===== src/rtl/shift_seq_ctrl.sv =====
// Frames a serial bit stream into WIDTH-bit words, LSB first, presented on a valid/ready handshake.
// Latency: the word is valid the cycle after the final qualified bit (data bit, or parity bit with SHIFT_SEQ_PARITY_EN).
// Backpressure: dout holds until dout_ready; start requests while busy are dropped and flagged on sticky oflow.
module shift_seq_ctrl #(
  parameter int WIDTH = 8,
  parameter int CNT_W = 4
) (
  input  logic             clk,
  input  logic             clr_n,
  input  logic             start,
  input  logic             din,
  input  logic             din_valid,
  input  logic             dout_ready,
  input  logic             oflow_clr,
  output logic             busy,
  output logic             shift_en,
  output logic [CNT_W-1:0] bit_cnt,
  output logic [WIDTH-1:0] dout,
  output logic             dout_valid,
  output logic             oflow,
  output logic             perr
);

  typedef enum logic [1:0] {
    IDLE   = 2'd0,
    SHIFT  = 2'd1,
    PARITY = 2'd2,
    DONE   = 2'd3
  } state_t;

  localparam logic [CNT_W-1:0] LAST_CNT = CNT_W'(WIDTH - 1);

  state_t           state;
  state_t           state_nxt;
  logic [WIDTH-1:0] word_nxt;
  logic             last_bit;
  logic             handshake;

`ifdef SHIFT_SEQ_PARITY_EN
  // The full word is held in sreg while the parity bit is awaited.
  logic [WIDTH-1:0] sreg;
  assign word_nxt = {din, sreg[WIDTH-1:1]};
`else
  // The newest bit comes straight from din, so only WIDTH-1 bits need storing.
  logic [WIDTH-2:0] sreg;
  assign word_nxt = {din, sreg};
`endif

  assign last_bit  = (state == SHIFT) && din_valid && (bit_cnt == LAST_CNT);
  assign handshake = dout_valid && dout_ready;
  assign busy      = (state != IDLE);
  assign shift_en  = (state == SHIFT) && din_valid;

  // State register.
  always_ff @(posedge clk or negedge clr_n) begin
    if (!clr_n) begin
      state <= IDLE;
    end else begin
      state <= state_nxt;
    end
  end

  // Next-state logic: arm on start, count bits, optional parity bit, wait for handshake.
  always_comb begin
    state_nxt = state;
    case (state)
      IDLE: begin
        if (start) state_nxt = SHIFT;
      end
      SHIFT: begin
`ifdef SHIFT_SEQ_PARITY_EN
        if (last_bit) state_nxt = PARITY;
`else
        if (last_bit) state_nxt = DONE;
`endif
      end
`ifdef SHIFT_SEQ_PARITY_EN
      PARITY: begin
        if (din_valid) state_nxt = DONE;
      end
`endif
      DONE: begin
        if (handshake) state_nxt = IDLE;
      end
      default: state_nxt = IDLE;
    endcase
  end

  // Shift register, bit counter and output word; a reset discards any partial frame.
  always_ff @(posedge clk or negedge clr_n) begin
    if (!clr_n) begin
      sreg       <= '0;
      bit_cnt    <= '0;
      dout       <= '0;
      dout_valid <= 1'b0;
    end else begin
      case (state)
        IDLE: begin
          if (start) begin
            sreg    <= '0;
            bit_cnt <= '0;
          end
        end
        SHIFT: begin
          if (din_valid) begin
`ifdef SHIFT_SEQ_PARITY_EN
            sreg <= word_nxt;
`else
            sreg <= word_nxt[WIDTH-1:1];
            if (last_bit) begin
              dout       <= word_nxt;
              dout_valid <= 1'b1;
            end
`endif
            bit_cnt <= bit_cnt + CNT_W'(1);
          end
        end
`ifdef SHIFT_SEQ_PARITY_EN
        PARITY: begin
          if (din_valid) begin
            dout       <= sreg;
            dout_valid <= 1'b1;
          end
        end
`endif
        DONE: begin
          if (handshake) begin
            dout_valid <= 1'b0;
            bit_cnt    <= '0;
          end
        end
        default: ;
      endcase
    end
  end

`ifdef SHIFT_SEQ_PARITY_EN
  // Even-parity check, loaded with dout and dropped on handshake.
  always_ff @(posedge clk or negedge clr_n) begin
    if (!clr_n) begin
      perr <= 1'b0;
    end else if ((state == PARITY) && din_valid) begin
      perr <= (^sreg) ^ din;
    end else if ((state == DONE) && handshake) begin
      perr <= 1'b0;
    end
  end
`else
  assign perr = 1'b0;
`endif

  // Sticky lost-start flag; a new loss outranks a same-cycle clear.
  always_ff @(posedge clk or negedge clr_n) begin
    if (!clr_n) begin
      oflow <= 1'b0;
    end else if (start && (state != IDLE)) begin
      oflow <= 1'b1;
    end else if (oflow_clr) begin
      oflow <= 1'b0;
    end
  end

endmodule


===== config.mk =====
export PLATFORM = asap7
export DESIGN_NAME = shift_seq_ctrl
export DESIGN_NICKNAME = d
export VERILOG_FILES = /design/src/rtl/shift_seq_ctrl.sv
export SDC_FILE = /design/constraint.sdc
export NUM_CORES = 1
export LEC_CHECK = 0
export BUFFER_PORTS_ARGS = -buffer_cell BUFx2_ASAP7_75t_R
export CORE_MARGIN = 2
export CORE_UTILIZATION = 39
export CORNER = TC
export DETAILED_ROUTE_END_ITERATION = 10
export PLACE_DENSITY = 0.67
export RECOVER_POWER = 50
export REMOVE_ABC_BUFFERS = 1
export SETUP_SLACK_MARGIN = 2.0
export SYNTH_ARGS = -nofsm -noshare
export SYNTH_HDL_FRONTEND = slang
export SYNTH_SLANG_ARGS = --single-unit
export TNS_END_PERCENT = 20

===== constraint.sdc =====
# times in ps, capacitances in fF
create_clock -name clk -period 563 [get_ports clk]
set_input_delay 112.6 -clock clk [delete_from_list [all_inputs] [get_ports clk]]
set_output_delay 112.6 -clock clk [all_outputs]
set_load 2 [all_outputs]

# ---- Word level (Yosys, flattened, before mapping)
# Index checks and enable logic that the tools add are counted.
dict set report classes {
  add_sub_neg 1
  eq_ne 7
  n_mux 17
  n_reduce_logical 15
}
# operator n
set op_table {}
lappend op_table {{2-to-1 mux 7 bit} 2}
lappend op_table {{case mux 7 bit (2 select lines)} 1}
lappend op_table {{2-to-1 mux 4 bit} 3}
lappend op_table {{case mux 4 bit (3 select lines)} 1}
lappend op_table {{AND reduction 3 bit} 3}
lappend op_table {{!= test 2 bit (second input constant)} 4}
lappend op_table {{AND reduction 4 bit} 2}
lappend op_table {{nonzero test 2 bit} 4}
lappend op_table {{2-to-1 mux 2 bit} 3}
lappend op_table {{case mux 2 bit (3 select lines)} 1}
lappend op_table {{2-to-1 mux 1 bit} 5}
lappend op_table {{adder 4 x 1 -> 4 bit (second input constant)} 1}
lappend op_table {{equality test 4 x 3 -> 1 bit (second input constant)} 1}
lappend op_table {{logical AND 1 bit} 4}
lappend op_table {{nonzero test 3 bit} 1}
lappend op_table {{equality test 2 x 1 -> 1 bit (second input constant)} 1}
lappend op_table {{equality test 2 bit (second input constant)} 1}
lappend op_table {{logical NOT 2 bit} 1}
lappend op_table {{case mux 1 bit (2 select lines)} 1}
dict set report word_totals {
  ff_bits 23
  wordCells 46
}

# ---- Logic depth before layout (Yosys ltp)
# Gate-level depths: netlist (run 1).
dict set report logic_depth {
  word_depth 6
  mapped_depth 5
  ltp_nobuf 4
}

# ---- Worst setup path after synthesis (run 1)
# OpenSTA, ideal clock, no wires.
dict set report synth_timing {
  path_kind {input to output}
  startpoint {in din_valid}
  endpoint {out shift_en}
  t_arrival_ps 145.7
  required_time_ps 450.4
  slack_ps 304.7
  cell_stages 1
  path_cell_list {AND3x1}
}
dict set report synth_between {
  elab_chain_len 1
}
# element line_no
set synth_lines {}
lappend synth_lines {{from (decl)} 12} ;# input logic din_valid,
lappend synth_lines {{logical AND 1 bit} 52} ;# assign shift_en = (state == SHIFT) && din_valid;
lappend synth_lines {{to (decl)} 16} ;# output logic shift_en,
# Every way passes these cells.

# ---- Worst setup path after layout (run 1)
dict set report layout_timing {
  startpoint {reg state[0]}
  endpoint {out shift_en}
}
dict set report layout_between {
  elab_chain_len 2
}
# element line_no
set layout_lines {}
lappend layout_lines {{from (decl)} 33} ;# state_t state;
lappend layout_lines {{from (signal assigned)} 59} ;# state <= state_nxt;
lappend layout_lines {{equality test 2 x 1 -> 1 bit} 52}
lappend layout_lines {{logical AND 1 bit} 52}
# Every way passes these cells.

==> reports/qor.yml, run 1 <==
outcome: "finished clean"
num_antenna_cells: 0
hpwl_microns: 243
final_cell_mix: "BUFx2 (25), DFFASRHQNx1 (23), TIEHIx1 (23), INVx1 (19), AND3x1 (12)"
worstMarginPinSlew_ps: 103
cp-end-kind: "output pin"
grt_pass1_wl_microns: 495
holdPathEnd: "dout[4]"
portBuffers: 22
max_freq_mhz: 2630
max_cap_violations: 0
rsz0062_at_grt: "false"
setup_ws_ps: 183
num-nets-final: 160
grt.total_usage_pct: 3.48
fin_crit_sh_pct: 67.4
critical_path_required_ps: 450
cts_made_buffers: 3
power_per_cell_area_mw_per_mm2: 11100
reg2reg_to: "dout_valid"
path_class: "reg2out"
die_y_microns: 10.5
maxSlewHeadroom_pct: 67.7
register_area_sq_um: 8.72
remaining_drc_errors: 0
synth_cell_types: 26
slowest_delay_ps: 102
dr_wl_m4_microns: 24
drive_gt1_share_pct: 22.4
crit_slowest_cell: "DFFASRHQNx1"
h-tree-depth: 1
preCtsSetupSlack_ps: 260
start_util_pct: 41.0
cts_tree: "built"
final_area_sq_um: 20.0
clock_latency_ps: 50
timing.critical_path.arrival_ps: 267
hold_buffers: 0
p_total_mw: 0.222
holdWs_ps: 55.1
grt_pass1_vias: 1082
gr-total-overflow: 0
layout.cells.non_filler: 198
multi_input_area_sq_um: 6.15
num_rows: 23
min_path_cells: 1
final-setup-viol-count: 0
syn_area_sq_um: 16.2
hold_path.class: "reg2reg"
cp_max_fo: 12
wl_m2_microns: 120
cp_cell_sequence: "INVx1 -> AND3x1 -> BUFx2"
power.leakage_nw: 11.9
setup_tns_ps: 0
fin_util_pct: 50.6
wl_m3_microns: 143
r2r_start: "state[0]"
grt_max_degree: 24
wl_per_cell_microns: 1.52
ios: 24
clk_pin_slew_ps: 42
die_area_sq_um: 109
yosysSeqAreaShare_pct: 53.7
slew_viol_final: 0
yosysWarnings: 1
drt_iter0_drc: 34
vdd_drop_max_uv: 2740
detailroute.via_count: 1080
ys_seq_elements: 23
die_w_microns: 10.5
skew_ps: 5.09
fillCellCount: 224
r2r_cells: 4
cts.sinks: 23
hold_start: "dout[4]"
layout_commonest_cell: "BUFx2"
hold_viol_final: 0
synth.avg_cell_area_sq_um: 0.149
startpoint_type: "flip-flop"
cts_setup_buffers: 0
dpl.cell_count: 194
ant_nets: 0
drt_pre_antenna_iters: 2
coreArea_sq_um: 39.6
syn_inst: 109
area_growth_pct: 23.2
cts_max_path_buffers: 2
r2r_slack_ps: 245
placed_cell_area_sq_um: 19.7
ctsResizeCount: 0
routed_via_density: 5.45
root_buffer: "BUFx2"
gp_congestion: 0.513
period_minus_slack_ps: 380
wl_microns: 301
-- state kept, by name, summed over array words and instances, names as in the netlist --
| name | cells |
|---|---|
| bit_cnt | 4 |
| dout | 8 |
| oflow | 1 |
| dout_valid | 1 |
| sreg | 7 |
| state | 2 |
-- worst max path at each step --
stage | start | end | slack (ps)
floorplan | state[0] | dout_valid | 286
global placement | din_valid | dout_valid | 262
detailed placement | din_valid | dout_valid | 260
CTS | state[0] | shift_en | 199
global route | state[0] | shift_en | 172
finish | state[0] | shift_en | 183
-- final cells by class --
class                           instances  area share [%]
Clock inverter                          1           0.437
Inverter                               19            4.15
Multi-Input combinational cell         60            30.8
Timing Repair Buffer                   22            8.02
Clock buffer                            3            1.09
Sequential cell                        23            43.6
Tie cell                               24            5.25
Tap cell                               46            6.71
-- cell families (layout without fill, tap and decap cells) --
kind of cell           count (synthesis)  in the layout  share of synthesized area (%)
AO/OA/AOI/OAI                         28             28                           19.5
buffers and inverters                 24             45                           7.90
flip-flops                            23             23                           53.7
other                                  2             24                          0.539
AND/OR/NAND/NOR                       32             32                           18.4
-- synthesized netlist by cell type --
cell type | instances | area [sq um]
DFFASRHQNx1 | 23 | 8.72
INVx1 | 18 | 0.787
AND3x1 | 12 | 1.05
AOI21x1 | 8 | 0.933
OAI21x1 | 7 | 0.816
OR4x1 | 7 | 0.714
AO21x1 | 5 | 0.437
NAND2x1 | 5 | 0.437
AND2x2 | 4 | 0.350
AO32x1 | 2 | 0.233
BUFx2 | 2 | 0.146
BUFx3 | 2 | 0.175
AND4x1 | 1 | 0.102
AO21x2 | 1 | 0.102
AO221x1 | 1 | 0.146
AO22x1 | 1 | 0.131
BUFx4f | 1 | 0.117
INVx2 | 1 | 0.0583
NOR2x1 | 1 | 0.0875
NOR3x1 | 1 | 0.160
OA211x2 | 1 | 0.117
OA21x2 | 1 | 0.102
OA22x2 | 1 | 0.146
OR3x1 | 1 | 0.0875
TIEHIx1 | 1 | 0.0437
TIELOx1 | 1 | 0.0437
-- critical path, delay by kind of cell, from the launching register on --
family	cells	cell delay [ps]
AND/OR/NAND/NOR	1	40
flip-flops	1	102
buffers and inverters	2	74
-- routing by layer --
metal  track usage [%]  vias to the layer above  share of wire (%)
M1                   -                      429                  -
M2                7.25                      591                 40
M3                6.61                       47                 48
M4                1.64                       13                8.0
M5                1.57                        0                4.3
M6                   0                        0                  0
M7                   0                        -                  0
-- power by group --
group	total (mW)	leakage [nW]	internal, mW	switching [mW]
combinational	0.0969	7.47	0.0463	0.0506
sequential	0.104	4.08	0.0782	0.0253
clock	0.0218	0.307	0.00642	0.0153
Power figures use the tool's default switching activity.
==> run 2: changes to the inputs <==
--- a/config.mk
+++ b/config.mk
@@ -5,12 +5,13 @@
 export SDC_FILE = /design/constraint.sdc
 export NUM_CORES = 1
 export LEC_CHECK = 0
+export ABC_AREA = 1
 export BUFFER_PORTS_ARGS = -buffer_cell BUFx2_ASAP7_75t_R
 export CORE_MARGIN = 2
 export CORE_UTILIZATION = 39
 export CORNER = TC
 export DETAILED_ROUTE_END_ITERATION = 10
-export PLACE_DENSITY = 0.67
+export PLACE_DENSITY = 0.68
 export RECOVER_POWER = 50
 export REMOVE_ABC_BUFFERS = 1
 export SETUP_SLACK_MARGIN = 2.0
==> constraint.sdc (replaced) <==
# times in ps, capacitances in fF
create_clock -name clk -period 335 [get_ports clk]
set_input_delay 67 -clock clk [delete_from_list [all_inputs] [get_ports clk]]
set_output_delay 67 -clock clk [all_outputs]
set_load 2 [all_outputs]
==> run 2 against run 1 <==
  * Utilization fell by 1.6 points
  * Combinational power rose by 140%
  * Via count rose by 17%
  * Sequential share of layout area fell by 5.7 points
  * Critical path type unchanged
==> reports/qor.yml, run 2 <==
grt_max_degree: 24
max_cap_violations: 0
final-setup-viol-count: 0
startpoint: "state[0]"
ant_nets: 0
synth_cell_types: 26
slowest_delay_ps: 96
cts_tree: "built"
worstSetupEndpoint: "shift_en"
gr-total-overflow: 0
async_flop_share_pct: 100
cts_made_buffers: 3
largestRegisters: "dout (8), sreg (7), bit_cnt (4)"
yosysWarnings: 1
r2r_start: "state[1]"
power.leakage_nw: 14.2
num_antenna_cells: 0
yosys.area_share.simple_pct: 25.5
synth_xor_area_share_pct: 0.826
grtUsagem3_pct: 6.59
cp_max_fo: 13
cp-end-kind: "output pin"
die_y_microns: 11.1
reg2reg_to: "sreg[2]"
fillCellCount: 271
hold_viol_final: 0
yosysSeqAreaShare_pct: 44.9
start_util_pct: 41.3
remaining_drc_errors: 0
wl_per_cell_microns: 1.44
ctsResizeCount: 0
grt_pass1_wl_microns: 556
portBuffers: 22
coreArea_sq_um: 47.0
die_area_sq_um: 122
crit_slowest_cell: "DFFASRHQNx1"
hold_buffers: 0
synthTopCellsByArea: "DFFASRHQNx1 (45%), NAND2x1 (16%), OAI21x1 (9.0%)"
r2r_cells: 4
largest_reg_flops: 8
rsz0062_at_grt: "false"
clock_latency_ps: 50
grtUsagem4_pct: 1.60
regMostFlops: "dout"
preCtsSetupSlack_ps: 84.7
critical_path_required_ps: 268
cts_setup_buffers: 0
grt_use_m2_pct: 7.57
synthAdderAreaFrac_pct: 0
layout_commonest_cell: "NAND2x1"
synth_compound_area_share_pct: 17.6
drt_pre_antenna_iters: 2
drive_gt1_share_pct: 20.5
clk_pin_slew_ps: 39
setup_tns_ps: 0
synth_top_cell_by_area: "DFFASRHQNx1"
yosysTopAreaCellShare_pct: 44.9
routed_via_density: 5.38
vdd_drop_max_uv: 3620
syn_inst: 143
skew_ps: 4.96
num-nets-final: 193
h-tree-depth: 1
wl_microns: 339
path_class: "reg2out"
area_growth_pct: 18.5
fin_crit_sh_pct: 88.8
detailroute.via_count: 1265
worstMarginPinSlew_ps: 108
cts.sinks: 23
cp_cell_sequence: "INVx4 -> AND3x4 -> BUFx2"
min_path_cells: 2
startpoint_type: "flip-flop"
outcome: "finished clean"
setup_ws_ps: 37.5
ys.flop_type: "DFFASRHQNx1"
ys_seq_elements: 23
grt_pass1_vias: 1193
root_buffer: "BUFx2"
grt.total_usage_pct: 3.46
synth.avg_cell_area_sq_um: 0.136
synth.most_common_cell: "NAND2x1"
slew_viol_final: 0
timing.critical_path.arrival_ps: 231
drt_iter0_drc: 47
hpwl_microns: 263
r2r_slack_ps: 80
syn_area_sq_um: 19.4
num_rows: 25
maxSlewHeadroom_pct: 66.4
hold_path.class: "in2reg"
gp_congestion: 0.548
final_cell_mix: "NAND2x1 (36), INVx1 (25), BUFx2 (25), DFFASRHQNx1 (23), TIEHIx1 (23)"
max_freq_mhz: 3360
cts_max_path_buffers: 2
die_w_microns: 11.1
power_per_cell_area_mw_per_mm2: 18900
top_usage_layer: "M2"
ios: 24
period_minus_slack_ps: 297
synth_common_cells: "NAND2x1 (36), INVx1 (25), DFFASRHQNx1 (23)"
synth_comb_area_leader: "simple AND/OR/NAND/NOR gates"
-- run 2: cell count changes after synthesis, moves of 2 or more --
cell	previous run	this run
AND2x2	4	2
AND3x1	12	1
AO21x1	5	13
AO32x1	2	0
AOI21x1	8	2
INVx1	18	25
NAND2x1	5	36
NAND2x2	0	3
NOR2x1	1	5
OAI21x1	7	15
OR4x1	7	0
-- run 2: worst min path at each step --
stage	from	endpoint
4_1_cts	oflow_clr	oflow
3_5_place_dp	oflow	oflow
3_3_place_gp	oflow	oflow
2_1_floorplan	clr_n	bit_cnt[0]
6_report	oflow_clr	oflow
5_1_grt	oflow_clr	oflow
-- run 2: power by group --
| part | leakage, nW | internal, mW | switching [mW] |
|---|---|---|---|
| Clock | 0.512 | 0.0218 | 0.0256 |
| Sequential | 3.90 | 0.126 | 0.0262 |
| Combinational | 9.76 | 0.0899 | 0.145 |
-- run 2: area by class of cell --
type / count / area, sq um / share of cell area (%)
multi-input combinational: 84 / 8.46 / 36.8
clock buffer: 4 / 0.423 / 1.84
inverter: 28 / 1.30 / 5.64
tie: 24 / 1.05 / 4.56
timing repair buffer: 22 / 1.60 / 6.97
tap: 50 / 1.46 / 6.34
sequential: 23 / 8.72 / 37.9
-- run 2: cells by family (layout without fill, tap and decap cells) --
logic type,Yosys count,in the layout
other,2,24
buffers and inverters,34,54
AOI/OAI and AO/OA,32,32
DFF,23,23
xor gates and xnor gates,1,1
and+or+nand+nor,51,51
-- run 2: worst max-delay path: cells and delay by family, from the launching register on --
kind	cells	cell delay [ps]
buffers and inverters	2	45
DFF	1	96
and+or+nand+nor	1	39
-- run 2: metal layers --
layer / share of wire [%] / wire length, microns
M6: 0 / 0
M3: 48 / 162
M4: 7.4 / 25
M7: 0 / 0
M5: 4.1 / 14
M2: 40 / 136
-- run 2: stage by stage --
stage / utilization, % / total power, mW / std cells / hold WS [ps] / instance area [sq um]
final: 48.9 / 0.435 / 235 / 18.6 / 23.0
after CTS: 49.1 / 0.440 / 235 / 17.0 / 23.1
after global routing: 48.9 / 0.454 / 235 / 16.2 / 23.0
after floorplan: - / 0.342 / 159 / 45.8 / 19.6
after detailed placement: 48.2 / 0.394 / 231 / 57.8 / 22.6
after global placement: 48.2 / 0.391 / 231 / 57.9 / 22.6
==> run 3: changes to the inputs <==
--- a/config.mk
+++ b/config.mk
@@ -11,7 +11,7 @@
 export CORE_UTILIZATION = 39
 export CORNER = TC
 export DETAILED_ROUTE_END_ITERATION = 10
-export PLACE_DENSITY = 0.68
+export PLACE_DENSITY = 0.66
 export RECOVER_POWER = 50
 export REMOVE_ABC_BUFFERS = 1
 export SETUP_SLACK_MARGIN = 2.0
==> constraint.sdc (replaced) <==
# times in ps, capacitances in fF
create_clock -name clk -period 337 [get_ports clk]
set_input_delay 67.4 -clock clk [delete_from_list [all_inputs] [get_ports clk]]
set_output_delay 67.4 -clock clk [all_outputs]
set_load 2 [all_outputs]
==> run 3 against run 2 <==
  * Non-clock buffer count stayed put
  * Global-route usage hardly changed
  * Critical path depth stayed put
  * Largest cell class unchanged
  * Largest power group unchanged
  * Highest routed layer unchanged
==> reports/qor.yml, run 3 (synthesis gave the netlist of run 2 again) <==
vdd_drop_max_uv: 3400
die_w_microns: 11.1
largestRegisters: "dout (8), sreg (7), bit_cnt (4)"
hold_buffers: 0
ctsResizeCount: 0
wl_microns: 338
cp-end-kind: "output pin"
slew_viol_final: 0
routed_via_density: 5.23
timing.critical_path.arrival_ps: 231
remaining_drc_errors: 0
max_freq_mhz: 3350
cts_max_path_buffers: 2
setup_ws_ps: 38.6
root_buffer: "BUFx2"
cts_tree: "built"
setup_tns_ps: 0
grt_pass1_wl_microns: 558
crit_buf_inv: 2
die_y_microns: 11.1
internal_power_mw: 0.227
power_per_cell_area_mw_per_mm2: 18400
regMostFlops: "dout"
dr_wl_m4_microns: 22
maxSlewHeadroom_pct: 66.9
preCtsSetupSlack_ps: 86.0
grt.total_usage_pct: 3.47
drt_iter0_drc: 30
outcome: "finished clean"
hpwl_microns: 261
p_clk_share_pct: 8.7
startpoint_type: "flip-flop"
grt_pass1_vias: 1225
hold_path.class: "in2reg"
cts_made_buffers: 3
max_cap_violations: 0
largest_reg_flops: 8
cts.sinks: 23
fillCellCount: 272
start_util_pct: 41.3
switchingPower_mw: 0.194
slowest_delay_ps: 95
gr-total-overflow: 0
cp_top_family: "flip-flops"
num_antenna_cells: 0
gp_congestion: 0.553
final-setup-viol-count: 0
final_cell_mix: "NAND2x1 (36), BUFx2 (26), INVx1 (25), DFFASRHQNx1 (23), TIEHIx1 (23)"
swShare_pct: 46.1
area_growth_pct: 18.1
cp_cell_sequence: "INVx4 -> AND3x4 -> BUFx2"
fin_crit_sh_pct: 88.5
fin_util_pct: 48.8
critical_path_required_ps: 270
drive_gt1_share_pct: 20.5
p_comb_share_pct: 55.4
clock_latency_ps: 49
period_minus_slack_ps: 298
die_area_sq_um: 122
wl_m2_microns: 133
wl_m3_microns: 168
skew_ps: 4.17
ant_nets: 0
h-tree-depth: 1
ios: 24
portBuffers: 22
clk_pin_slew_ps: 39
register_area_sq_um: 8.72
wl_per_cell_microns: 1.44
coreArea_sq_um: 47.0
multi_input_area_sq_um: 8.51
hold_viol_final: 0
rsz0062_at_grt: "false"
drt_pre_antenna_iters: 3
cts_setup_buffers: 0
grt_max_degree: 24
num_rows: 25
power.leakage_nw: 14.1
detailroute.via_count: 1229
worstMarginPinSlew_ps: 106
crit_slowest_cell: "DFFASRHQNx1"
pwr-share-seq_pct: 35.9
path_class: "reg2out"
layout_commonest_cell: "NAND2x1"
num-nets-final: 193
cp_max_fo: 13
[run 3: changes by cell type in the layout (fill, tap and decap cells not counted)]
cell / change
BUFx10: -1
AND2x2: -1
BUFx2: +1
AND2x4: +1
[run 3: final cells by class]
type	count	share of cell area [%]
clock buffer	4	1.27
timing repair buffer	22	6.99
tap	50	6.36
tie	24	4.58
inverter	28	5.66
sequential	23	38.0
multi-input combinational	84	37.1
[run 3: per-stage QoR]
step	cells	area [sq um]	total power [mW]	hold slack (ps)
2_1_floorplan	159	19.6	0.340	46.2
3_3_place_gp	231	22.6	0.388	57.8
3_5_place_dp	231	22.6	0.391	58.1
4_1_cts	235	22.9	0.426	18.6
5_1_grt	235	22.9	0.441	17.2
6_report	235	22.9	0.422	19.6
[run 3: routing by layer]
layer / up-vias / part of all wire (%) / GRT usage, %
M1: 489 / - / -
M2: 669 / 39 / 7.23
M3: 52 / 50 / 6.98
M4: 19 / 6.5 / 1.24
M5: 0 / 3.8 / 1.41
M6: 0 / 0 / 0
M7: - / 0 / 0
[run 3: power groups by stage]
| stage | clock network, mW | registers [mW] | logic [mW] |
|---|---|---|---|
| floorplan | 0 | 0.152 | 0.188 |
| global placement | 0 | 0.154 | 0.235 |
| detailed placement | 0 | 0.155 | 0.236 |
| CTS | 0.0370 | 0.152 | 0.237 |
| global route | 0.0393 | 0.154 | 0.248 |
| finish | 0.0365 | 0.152 | 0.234 |
[run 3: final timing paths]
path                           start    endpoint  slack (ps)  depth (start not counted)
setup / recovery            state[0]    shift_en          39                          3
min in group asynchronous      clr_n  bit_cnt[1]          25                          1
max in group asynchronous      clr_n     dout[7]         283                          1
setup reg to reg            state[1]     sreg[1]          79                          4
hold / removal             oflow_clr       oflow          20                          2
hold reg to reg                oflow       oflow          56                          1
[run 3: worst register-to-register path, delay by kind of cell, from the launching register on]
kind,cells,stage delay (ps)
AOI/OAI and AO/OA,1,12
and+or+nand+nor,3,133
DFF,1,95
